`src/rtl/fetch_ctrl_if.sv`:
```
`default_nettype none
// ============================================================================
//  Module      : fetch_ctrl_if
//  Description : Instruction-memory address/data port, redirect request and
//                decode-side valid/ready handshake of the fetch controller.
//  Revision    : 1.0 - initial release
// ============================================================================
interface fetch_ctrl_if #(
    parameter int AW         = 10,
    parameter int INST_WIDTH = 32
);
    logic [AW-1:0]         imem_addr_o;
    logic [INST_WIDTH-1:0] imem_inst_i;
    logic                  redirect_i;
    logic [31:0]           redirect_pc_i;
    logic                  inst_valid_o;
    logic [INST_WIDTH-1:0] inst_o;
    logic [31:0]           pc_o;
    logic                  inst_ready_i;
    logic                  halted_o;

    // Fetch controller side
    modport master (
        output imem_addr_o,
        input  imem_inst_i,
        input  redirect_i,
        input  redirect_pc_i,
        output inst_valid_o,
        output inst_o,
        output pc_o,
        input  inst_ready_i,
        output halted_o
    );

    // Memory / decode / branch-unit side
    modport slave (
        input  imem_addr_o,
        output imem_inst_i,
        output redirect_i,
        output redirect_pc_i,
        input  inst_valid_o,
        input  inst_o,
        input  pc_o,
        output inst_ready_i,
        input  halted_o
    );
endinterface
`default_nettype wire

```
`src/rtl/fetch_ctrl.sv`:
```
`default_nettype none
// ============================================================================
//  Module      : fetch_ctrl
//  Description : RV32I instruction-fetch controller. Owns the PC, drives the
//                combinational instruction memory, buffers {pc, inst} pairs
//                in a small FIFO for decode, handles branch/jump redirects
//                with a flush and halts on an all-zero instruction word.
//  Revision    : 1.0 - initial release
// ============================================================================
module fetch_ctrl #(
    parameter int          MEM_SIZE   = 1024,
    parameter int          INST_WIDTH = 32,
    parameter logic [31:0] RESET_PC   = 32'h0000_0000,
    parameter int          FIFO_DEPTH = 2
) (
    input  wire          clk_i,
    input  wire          rst_i,
    fetch_ctrl_if.master bus
);

    localparam int AW   = $clog2(MEM_SIZE);
    localparam int c_PW = (FIFO_DEPTH > 1) ? $clog2(FIFO_DEPTH) : 1;
    localparam int c_CW = $clog2(FIFO_DEPTH + 1);

    localparam logic [c_PW-1:0] c_LAST_PTR = c_PW'(FIFO_DEPTH - 1);
    localparam logic [c_CW-1:0] c_DEPTH    = c_CW'(FIFO_DEPTH);

    localparam logic [0:0] c_ST_RUN  = 1'b0;
    localparam logic [0:0] c_ST_HALT = 1'b1;

    logic [0:0]            r_state;
    logic [0:0]            w_state_next;
    logic [31:0]           r_pc;

    logic [31:0]           r_fifo_pc   [FIFO_DEPTH];
    logic [INST_WIDTH-1:0] r_fifo_inst [FIFO_DEPTH];
    logic [c_PW-1:0]       r_rd_ptr;
    logic [c_PW-1:0]       r_wr_ptr;
    logic [c_CW-1:0]       r_count;

    // Last head shown, so inst_o/pc_o hold steady while the FIFO is empty
    logic [31:0]           r_last_pc;
    logic [INST_WIDTH-1:0] r_last_inst;

    logic                  w_not_empty;
    logic                  w_valid;
    logic                  w_pop;
    logic                  w_space;
    logic                  w_inst_zero;
    logic                  w_fetch;
    logic                  w_push;
    logic                  w_halted;
    logic                  w_unused;

    // Only word-aligned targets are meaningful; the low bits are dropped
    assign w_unused = &{1'b0, bus.redirect_pc_i[1:0]};

    function automatic logic [c_PW-1:0] f_next_ptr(input logic [c_PW-1:0] ptr);
        return (ptr == c_LAST_PTR) ? '0 : ptr + 1'b1;
    endfunction

    // A redirect hides the head so nothing is consumed in a flush cycle
    assign w_not_empty = (r_count != '0);
    assign w_valid     = w_not_empty & ~bus.redirect_i;
    assign w_pop       = w_valid & bus.inst_ready_i;
    assign w_space     = (r_count < c_DEPTH) | w_pop;
    assign w_inst_zero = (bus.imem_inst_i == '0);

    // FSM state register
    always_ff @(posedge clk_i) begin
        if (rst_i) begin
            r_state <= c_ST_RUN;
        end else begin
            r_state <= w_state_next;
        end
    end

    // FSM next state: redirect always restarts fetch, a zero word halts it
    always_comb begin
        w_state_next = r_state;
        if (bus.redirect_i) begin
            w_state_next = c_ST_RUN;
        end else if (w_fetch && w_inst_zero) begin
            w_state_next = c_ST_HALT;
        end
    end

    // FSM outputs: fetch only in RUN with room and no redirect pending
    always_comb begin
        w_fetch  = 1'b0;
        w_push   = 1'b0;
        w_halted = 1'b0;
        case (r_state)
            c_ST_RUN: begin
                w_fetch = ~bus.redirect_i & w_space;
                w_push  = ~bus.redirect_i & w_space & ~w_inst_zero;
            end
            c_ST_HALT: begin
                w_halted = 1'b1;
            end
            default: begin
                w_halted = 1'b0;
            end
        endcase
    end

    // PC, FIFO pointers/occupancy and held head; redirect flushes everything
    always_ff @(posedge clk_i) begin
        if (rst_i) begin
            r_pc        <= RESET_PC;
            r_rd_ptr    <= '0;
            r_wr_ptr    <= '0;
            r_count     <= '0;
            r_last_pc   <= '0;
            r_last_inst <= '0;
        end else begin
            if (w_not_empty) begin
                r_last_pc   <= r_fifo_pc[r_rd_ptr];
                r_last_inst <= r_fifo_inst[r_rd_ptr];
            end
            if (bus.redirect_i) begin
                r_pc     <= {bus.redirect_pc_i[31:2], 2'b00};
                r_rd_ptr <= '0;
                r_wr_ptr <= '0;
                r_count  <= '0;
            end else begin
                if (w_push) begin
                    r_pc     <= r_pc + 32'd4;
                    r_wr_ptr <= f_next_ptr(r_wr_ptr);
                end
                if (w_pop) begin
                    r_rd_ptr <= f_next_ptr(r_rd_ptr);
                end
                case ({w_push, w_pop})
                    2'b10:   r_count <= r_count + 1'b1;
                    2'b01:   r_count <= r_count - 1'b1;
                    default: r_count <= r_count;
                endcase
            end
        end
    end

    // FIFO storage; contents are only observed while the count covers them
    always_ff @(posedge clk_i) begin
        if (w_push) begin
            r_fifo_pc[r_wr_ptr]   <= r_pc;
            r_fifo_inst[r_wr_ptr] <= bus.imem_inst_i;
        end
    end

    assign bus.imem_addr_o  = r_pc[AW-1:0];
    assign bus.inst_valid_o = w_valid;
    assign bus.inst_o       = w_not_empty ? r_fifo_inst[r_rd_ptr] : r_last_inst;
    assign bus.pc_o         = w_not_empty ? r_fifo_pc[r_rd_ptr]   : r_last_pc;
    assign bus.halted_o     = w_halted;

endmodule
`default_nettype wire

```
`src/flat_wrapper.sv`:
```
// flat-port wrapper written by rule: the top's interface ports become plain ports
module fetch_ctrl_flat 
#(
    parameter int          MEM_SIZE   = 1024,
    parameter int          INST_WIDTH = 32,
    parameter logic [31:0] RESET_PC   = 32'h0000_0000,
    parameter int          FIFO_DEPTH = 2
)
  (clk_i, rst_i, bus_imem_addr_o, bus_imem_inst_i, bus_redirect_i, bus_redirect_pc_i, bus_inst_valid_o, bus_inst_o, bus_pc_o, bus_inst_ready_i, bus_halted_o);
  fetch_ctrl_if #(.AW(10), .INST_WIDTH(INST_WIDTH)) bus_i ();
  input  wire clk_i;
  input  wire rst_i;
  output wire logic [$bits(bus_i.imem_addr_o)-1:0] bus_imem_addr_o;
  input wire logic [$bits(bus_i.imem_inst_i)-1:0] bus_imem_inst_i;
  input wire logic [$bits(bus_i.redirect_i)-1:0] bus_redirect_i;
  input wire logic [$bits(bus_i.redirect_pc_i)-1:0] bus_redirect_pc_i;
  output wire logic [$bits(bus_i.inst_valid_o)-1:0] bus_inst_valid_o;
  output wire logic [$bits(bus_i.inst_o)-1:0] bus_inst_o;
  output wire logic [$bits(bus_i.pc_o)-1:0] bus_pc_o;
  input wire logic [$bits(bus_i.inst_ready_i)-1:0] bus_inst_ready_i;
  output wire logic [$bits(bus_i.halted_o)-1:0] bus_halted_o;
  assign bus_imem_addr_o = bus_i.imem_addr_o;
  assign bus_i.imem_inst_i = bus_imem_inst_i;
  assign bus_i.redirect_i = bus_redirect_i;
  assign bus_i.redirect_pc_i = bus_redirect_pc_i;
  assign bus_inst_valid_o = bus_i.inst_valid_o;
  assign bus_inst_o = bus_i.inst_o;
  assign bus_pc_o = bus_i.pc_o;
  assign bus_i.inst_ready_i = bus_inst_ready_i;
  assign bus_halted_o = bus_i.halted_o;
  fetch_ctrl #(.MEM_SIZE(MEM_SIZE), .INST_WIDTH(INST_WIDTH), .RESET_PC(RESET_PC), .FIFO_DEPTH(FIFO_DEPTH)) u_core (.clk_i(clk_i), .rst_i(rst_i), .bus(bus_i));
endmodule
```
`config.mk`:
```
export PLATFORM = asap7
export DESIGN_NAME = fetch_ctrl_flat
export DESIGN_NICKNAME = d
export VERILOG_FILES = /design/src/rtl/fetch_ctrl_if.sv /design/src/rtl/fetch_ctrl.sv /design/src/flat_wrapper.sv
export SDC_FILE = /design/constraint.sdc
export NUM_CORES = 1
export LEC_CHECK = 0
export ABC_AREA = 1
export BUFFER_PORTS_ARGS = -buffer_cell BUFx2_ASAP7_75t_R
export CELL_PAD_IN_SITES_DETAIL_PLACEMENT = 1
export CELL_PAD_IN_SITES_GLOBAL_PLACEMENT = 2
export CORE_MARGIN = 1.2
export CORE_UTILIZATION = 42
export CORNER = WC
export DETAILED_ROUTE_END_ITERATION = 10
export MAX_ROUTING_LAYER = M5
export PLACE_DENSITY_LB_ADDON = 0.1
export SLEW_MARGIN = 0
export SYNTH_ARGS = -nofsm -noshare
export SYNTH_HDL_FRONTEND = slang
export SYNTH_SLANG_ARGS = --single-unit
```
`constraint.sdc`:
```
# times in ps, capacitances in fF
create_clock -name clk_i -period 849 [get_ports clk_i]
set_input_delay 212.25 -clock clk_i [delete_from_list [all_inputs] [get_ports clk_i]]
set_output_delay 212.25 -clock clk_i [all_outputs]
set_load 1 [all_outputs]
```
==> impl_metrics.ini, run 1 <==
[global_routing]
top_usage_layer = M2
use_m2_pct = 20.4
use_m3_pct = 16.6
overflow = 0
grt_usage_pct = 10.9
m4_usage_pct = 1.87
grt_pass1_wl_um = 5230
grt_max_degree = 73
grt_pass1_vias = 9810

[worst_setup_path]
startpoint_type = flop
crit_arrival_ps = 585
slowest_delay_ps = 184
critical_path.cell_chain = BUFx6f, OA21x2, AOI22x1, BUFx2
cp.required_ps = 637
crit_path_end_kind = output pin
crit_fanout = 58
crit_path_top_delay_cell = DFFHQNx3
crit_type = reg2out

[floorplanning]
io_pins = 144
die-area_um2 = 474
dieWidth_um = 21.8
core_um2 = 370
rows = 71
die_height_um = 21.8
start_util_pct = 42.7

[synth]
synth_comb_area_leader = simple AND/OR/NAND/NOR gates
synth_seq_area_share_pct = 41.4
yosysWarningCount = 1
synth_compound_area_share_pct = 24.3
ys_dominant_reg_cell = DFFHQNx1
synth_seq_cells = 224
syn_avg_cell_area_um2 = 0.129
synthAdderAreaFrac_pct = 0
yosysTopAreaCell = DFFHQNx1
syn_inst = 1218
synth_xor_area_share_pct = 0.814
async_reset_ff_share_pct = 0
synthTopCellsByArea = DFFHQNx1 41%, NAND2x1 12%, OA21x2 10%
ys_top_cells_by_count = 224 x DFFHQNx1, 209 x NAND2x1, 159 x OA21x2
yosysMostFrequentCell = DFFHQNx1
synth.distinct_cells = 28
synth_top_area_share_pct = 41.4
yosys.area_share.simple_pct = 25.3
synth_area_um2 = 158

[placed_design]
placed_cells = 1426
pre_cts_ws_ps = 119
port_buffers = 139
place_congestion = 0.600
post-dp-hpwl_um = 2250

[power]
power_uw = 652
powerDensity_nw_per_um2 = 3770
p_leak_nw = 2050
irDropWorstVdd_uv = 952

[clocking]
cts_tree = done
cts_root_buf = BUFx4
cts_setup_buffers = 0
ctsResizeCount = 0
h-tree-depth = 1
clkTransAtPathRegs_ps = 24
clk_latency_ps = 149
cts.sinks = 224
hold_buffers = 0
clockBufferDepth = 3
cts_buffers = 29

[sta]
rsz0062_at_grt = no
finalSetupTns_ps = 0
hold_viol = 0
skew_ps = 13.6
period_share_pct = 93.9
fmax_mhz = 1250
slew_headroom_pct = 18.8
worstMarginPinSlew_ps = 260
finalWorstSetupSlack_ps = 51.7
drv_slew = 0
period_needed_ps = 797
setup_viol = 0

[routing]
route.detailed.drc = 0
drt_iter0_drc = 105
dr_wl_m3_um = 1530
ant_nets = 0
via_per_inst = 6.76
m4WireLength_um = 174
wl_m2_um = 1490
drt-total-wl_um = 3300
first_pass_iters = 3
routedWlPerCell_um = 2.23
num_vias = 9983

[cells_and_area]
syn2layout_area_growth_pct = 9.71
layout.nets = 1383
final_layout_size_suffix_gt1_share_pct = 36.3
fin_cells = 1477
diodes = 0
nFillCells = 2413

[status]
status = completed

[worst_hold_path]
hold_class = reg2reg

[run]
cap_violations = 0
-- cell type report --
| class | instances | area [µm²] | share of cell area (%) |
|---|---|---|---|
| Timing Repair Buffer | 155 | 11.8 | 6.82 |
| Clock buffer | 49 | 6.88 | 3.98 |
| Sequential cell | 224 | 65.3 | 37.8 |
| Tap cell | 142 | 4.14 | 2.39 |
| Multi-Input combinational cell | 791 | 79.5 | 46.0 |
| Tie cell | 2 | 0.0875 | 0.0506 |
| Inverter | 112 | 5.03 | 2.91 |
| Clock inverter | 2 | 0.146 | 0.0843 |
-- path summary, 6_finish.rpt --
path	slack, ps	start	depth (start not counted)	to
max	52	flop	4	bus_pc_o[4]
min	90	u_core.r_last_pc[0]	2	u_core.r_last_pc[0]
max reg2reg	328	u_core.r_count[1]	7	u_core.r_count[0]
min reg2reg	90	u_core.r_last_pc[0]	2	u_core.r_last_pc[0]
-- per-layer routing --
metal / vias up / part of all wire, %
M6: 0 / 0
M1: 4106 / -
M4: 118 / 5.3
M2: 5459 / 45
M7: - / 0
M5: 0 / 3.1
M3: 300 / 46
-- report_power, final --
part	total, mW	switching (mW)	leakage (nW)	internal, mW
clock network	0.204	0.0890	124	0.115
logic	0.129	0.0599	1270	0.0681
registers	0.319	0.0212	657	0.297
total	0.652	0.170	2050	0.480
-- layout by cell type, fill, tap and decap left out, types with 2 or more instances in the layout --
cell and instances:
AND4x1 2, OR3x1 5, BUFx8 26, AND3x1 10, BUFx6f 4, AOI21x1 58, DFFHQNx1 223, BUFx4 3
NAND3x1 12, BUFx5 4, BUFx3 2, TIELOx1 2, NAND2x2 2, BUFx4f 10, INVx2 3, AND2x2 101
NOR2x1 96, NAND2x1 209, INVx1 106, NOR3x1 3, OAI21x1 18, INVx3 5, XOR2x2 8, OA21x2 159
BUFx2 154, AOI22x1 67, AO21x1 38
-- flip-flops by register name (all words and copies together), names as in the netlist, named ones only --
| signal | cells |
|---|---|
| u_core.r_wr_ptr | 1 |
| u_core.r_last_pc | 32 |
| u_core.r_fifo_pc | 60 |
| u_core.r_fifo_inst | 64 |
| u_core.r_rd_ptr | 1 |
| u_core.r_count | 2 |
| u_core.r_state | 1 |
| u_core.r_pc | 30 |
| u_core.r_last_inst | 32 |
-- stage by stage --
stage / hold WS [ps] / cell area [µm²] / util, %
floorplan: 86.6 / 158 / -
global placement: 88.3 / 166 / 44.9
detailed placement: 89.4 / 166 / 44.9
CTS: 90.4 / 173 / 46.8
global route: 84.2 / 173 / 46.8
finish: 89.6 / 173 / 46.8
-- critical path: cells and delay by family (launching register included) --
kind,cells,cell delay (ps)
buffers and inverters,2,129
AOI/OAI and AO/OA,2,92
DFF,1,184
-- cells by family after synthesis --
kind of cell	after synthesis
simple gates	442
xor+xnor	8
flops	224
compound gates	341
other cells	1
buf+inv	202
Power figures use the tool's default switching activity.
==> run 2, diff against run 1 <==
Settings changed: CORE_UTILIZATION 42 to 39.
Clock period 849 ps to 800 ps, I/O delays scaled along.
==> run 2 against run 1 <==
Via count is essentially flat. Combinational power rose by 7%. Worst hold slack got worse by 7.4 ps. Wire length up 1.4%. Die area rose by 6.8%. Sequential share of layout area decreased by 0.20 points. Register-to-register slack got worse by 63 ps. Clock power is 14% higher. Sequential power grew 6%. Non-clock buffer count up 3. Power rose by 8.6%. Highest routed layer unchanged.
==> impl_metrics.ini, run 2 (synthesized netlist as in run 1, its figures left out) <==
[sta]
drv_slew = 0
fin_hold_ws_ps = 82.2
slew_headroom_pct = 19.8
setup_viol = 0
worstMarginPinSlew_ps = 257
period_needed_ps = 772
period_share_pct = 96.5
rsz0062_at_grt = yes
fmax_mhz = 1300
skew_ps = 16.0
hold_viol = 0

[routing]
ant_nets = 0
routedWlPerCell_um = 2.26
via_per_inst = 6.73
drt-total-wl_um = 3350
first_pass_iters = 3
num_vias = 9974
drt_iter0_drc = 175
route.detailed.drc = 0

[clocking]
cts.sinks = 224
cts_buffers = 30
clkTransAtPathRegs_ps = 23
h-tree-depth = 1
cts_root_buf = BUFx4
cts_setup_buffers = 0
clk_latency_ps = 152
cts_tree = done
clockBufferDepth = 3

[floorplanning]
die_height_um = 22.5
dieWidth_um = 22.5
start_util_pct = 39.9
die-area_um2 = 506
core_um2 = 395
rows = 73
io_pins = 144

[worst_setup_path]
crit_type = reg2out
endpoint = bus_pc_o[17]
crit_arrival_ps = 572
reg2reg_from = u_core.r_count[1]
r2r_slack_ps = 265
crit_fanout = 29
rr_worst_depth = 7
rr_endpoint = u_core.r_count[0]
critPathLaunch = u_core.r_count[0]
crit_path_end_kind = output pin
cp.required_ps = 600
startpoint_type = flop

[placed_design]
post-dp-hpwl_um = 2270
port_buffers = 139
place_congestion = 0.607

[power]
irDropWorstVdd_uv = 1110
power_uw = 708
powerDensity_nw_per_um2 = 4080
p_leak_nw = 2070

[worst_hold_path]
hold_class = in2reg

[cells_and_area]
regMostFlops = u_core.r_fifo_inst
reg_top3 = u_core.r_fifo_inst (64), u_core.r_fifo_pc (60)
final_layout_size_suffix_gt1_share_pct = 36.4
largest_reg_flops = 64
layout.nets = 1387
fin_util_pct = 44.0
most-common-layout-cells = 223 x DFFHQNx1, 209 x NAND2x1, 159 x OA21x2
syn2layout_area_growth_pct = 10.3
diodes = 0
final_common_cell = DFFHQNx1

[status]
status = completed

[global_routing]
grt_pass1_wl_um = 5240
grt_max_degree = 72
overflow = 0
grt_usage_pct = 10.3
grt_pass1_vias = 9952

[run]
cap_violations = 0
-- run 2: cell types whose count changed in the layout (fill, tap and decap cells not counted), sizes merged --
cell / previous run / this run
INV: 114 / 113
BUF: 204 / 207
-- run 2: worst max-delay path: stages (launching register included) --
cell and delay (ps):
DFFHQNx1 102, AND2x2 64, INVx4 54, BUFx3 75
OA21x2 47, AOI22x1 20, BUFx2 46
-- run 2: layer usage --
| metal | track usage, % | wire [µm] | share of wire (%) | vias up |
|---|---|---|---|---|
| M1 | - | - | - | 4112 |
| M2 | 19.2 | 1530 | 46 | 5468 |
| M3 | 15.8 | 1540 | 46 | 280 |
| M4 | 1.73 | 163 | 4.9 | 114 |
| M5 | 1.88 | 113 | 3.4 | 0 |
| M6 | - | 0 | 0 | 0 |
| M7 | - | 0 | 0 | - |
-- run 2: worst min-delay path by stage --
stage	start	end	slack (ps)	cells after the start
floorplan	u_core.r_last_pc[0]	u_core.r_last_pc[0]	87	2
global placement	u_core.r_last_pc[1]	u_core.r_last_pc[1]	89	2
detailed placement	u_core.r_last_pc[0]	u_core.r_last_pc[0]	89	2
CTS	bus_redirect_pc_i[6]	u_core.r_pc[6]	73	3
global route	bus_redirect_pc_i[6]	u_core.r_pc[6]	68	3
finish	bus_redirect_pc_i[4]	u_core.r_pc[4]	82	3
-- run 2: through the flow --
stage | setup TNS, ps | instances | cell area [µm²] | setup slack (ps)
global route | -94.9 | 1483 | 174 | -7.97
finish | 0 | 1483 | 174 | 28.2
detailed placement | 0 | 1433 | 166 | 89.9
global placement | 0 | 1433 | 166 | 89.8
floorplan | 0 | 1219 | 158 | 241
CTS | 0 | 1483 | 174 | 15.4
-- run 2: where the power goes --
group	internal, mW	switching (mW)
Sequential	0.315	0.0220
Combinational	0.0724	0.0642
Clock	0.139	0.0942
Total	0.526	0.180
-- run 2: repair_timing --
action                                  in CTS  in global routing
endpoints found under the setup margin       4                 28
hold buffers                                 0                  0
hold endpoints to repair                     0                  0
resized for setup                            1                  0
-- run 2: cell type report --
cell class                 instances  area [µm²]
multi-input combinational        791        79.5
sequential                       224        65.3
timing repair buffer             158        12.0
inverter                         112        5.04
clock inverter                     1      0.0729
clock buffer                      49        7.54
tie                                2      0.0875
fill                            2510         221
tap                              146        4.26
==> run 3, diff against run 2 <==
Settings changed: PLACE_DENSITY set to 0.82, PLACE_DENSITY_LB_ADDON 0.1 to unset.
==> run 3 against run 2 <==
Wire length decreased by 2.1%. Count of clock-buffer cells in the layout is the same. Worst hold slack got worse by 0.59 ps. Global-route usage fell by 0.14 points. Sequential share of layout area hardly changed. Register-to-register slack hardly changed. Power is 0.86% lower. Sequential power about the same.
==> impl_metrics.ini, run 3 (synthesized netlist as in run 1, its figures left out) <==
[placed_design]
placed_cells = 1434
pre_cts_ws_ps = 117
port_buffers = 139
place_congestion = 0.591
post-dp-hpwl_um = 2240

[clocking]
cts_root_buf = BUFx4
cts_buffers = 30
clk_latency_ps = 151
h-tree-depth = 1
clockBufferDepth = 3
cts.sinks = 224
cts_setup_buffers = 0
clkTransAtPathRegs_ps = 23
cts_tree = done

[routing]
wl_m2_um = 1460
route.detailed.drc = 0
ant_nets = 0
via_per_inst = 6.71
m4WireLength_um = 168
num_vias = 9952
routedWlPerCell_um = 2.21
drt_iter0_drc = 141
dr_wl_m3_um = 1530
drt-total-wl_um = 3280
top_layer = M5
first_pass_iters = 3

[cells_and_area]
final_layout_size_suffix_gt1_share_pct = 36.4
nFillCells = 2524
syn2layout_area_growth_pct = 10.2
diodes = 0
most-common-layout-cells = 223 x DFFHQNx1, 209 x NAND2x1, 159 x OA21x2
fin_cells = 1483
final_common_cell = DFFHQNx1
layout.nets = 1388
reg_top3 = u_core.r_fifo_inst (64), u_core.r_fifo_pc (60)
regMostFlops = u_core.r_fifo_inst
multi_input_area_um2 = 79.5
seqCellArea_um2 = 65.3
largest_reg_flops = 64

[worst_hold_path]
hp-start = bus_redirect_pc_i[2]
hold_class = in2reg

[worst_setup_path]
cp.required_ps = 600
crit_path_end_kind = output pin
crit_fanout = 33
crit_arrival_ps = 553
critPathLaunch = u_core.r_count[1]
startpoint_type = flop
crit_type = reg2out
reg2reg_from = u_core.r_count[1]

[floorplanning]
core_um2 = 395
die_height_um = 22.5
rows = 73
die-area_um2 = 506
start_util_pct = 39.9
io_pins = 144
dieWidth_um = 22.5

[sta]
worstMarginPinSlew_ps = 247
slew_headroom_pct = 22.8
setup_viol = 0
hold_viol = 0
rsz0062_at_grt = no
finalWorstSetupSlack_ps = 46.6
period_share_pct = 94.2
fmax_mhz = 1330
skew_ps = 13.2
fin_hold_ws_ps = 81.6
drv_slew = 0
period_needed_ps = 753
finalSetupTns_ps = 0

[global_routing]
overflow = 0
grt_usage_pct = 10.2
grt_max_degree = 67
grt_pass1_wl_um = 5200
grt_pass1_vias = 10100

[power]
irDropWorstVdd_uv = 1460
powerDensity_nw_per_um2 = 4040
p_leak_nw = 2060
power_uw = 702

[status]
status = completed

[run]
cap_violations = 0
run 3: repair_timing:
| item | 4_1_cts | 5_1_grt |
|---|---|---|
| hold buffers | 0 | 0 |
| gates resized for setup | 1 | 1 |
| setup endpoints to repair | 1 | 5 |
run 3: per-layer routing:
layer  vias up  track usage (%)
M1        4113                -
M2        5425             18.4
M3         291             15.8
M4         123             2.13
M5           0             1.79
M6           0                -
M7           -                -
run 3: area by class of cell:
cell class / count / share of cell area (%)
Tap cell: 146 / 2.45
Tie cell: 2 / 0.0504
Sequential cell: 224 / 37.6
Inverter: 112 / 2.90
Multi-Input combinational cell: 791 / 45.8
Clock buffer: 49 / 4.24
Timing Repair Buffer: 159 / 6.97
run 3: critical path, stage by stage (launching register included):
cell and delay [ps]:
DFFHQNx1 105, AND2x2 55, INVx4 57, BUFx4f 68, OA21x2 43, AOI22x1 21, BUFx2 48
run 3: final timing paths:
kind,to,slack (ps),cells after the start
worst max-delay path,bus_inst_o[3],47,6
worst min-delay path,u_core.r_pc[2],82,3
worst max register to register,u_core.r_count[0],267,7
worst min register to register,u_core.r_last_pc[1],90,2
run 3: power breakdown:
group          internal, mW  total [mW]  switching, mW
clock network         0.133       0.226         0.0929
registers             0.315       0.338         0.0225
logic                0.0727       0.138         0.0640
run 3: stage by stage:
| stage | utilization [%] | instance area, µm² |
|---|---|---|
| floorplan | - | 158 |
| global placement | 42.1 | 166 |
| detailed placement | 42.1 | 166 |
| CTS | 44.0 | 174 |
| global route | 44.0 | 174 |
| finish | 44.0 | 174 |
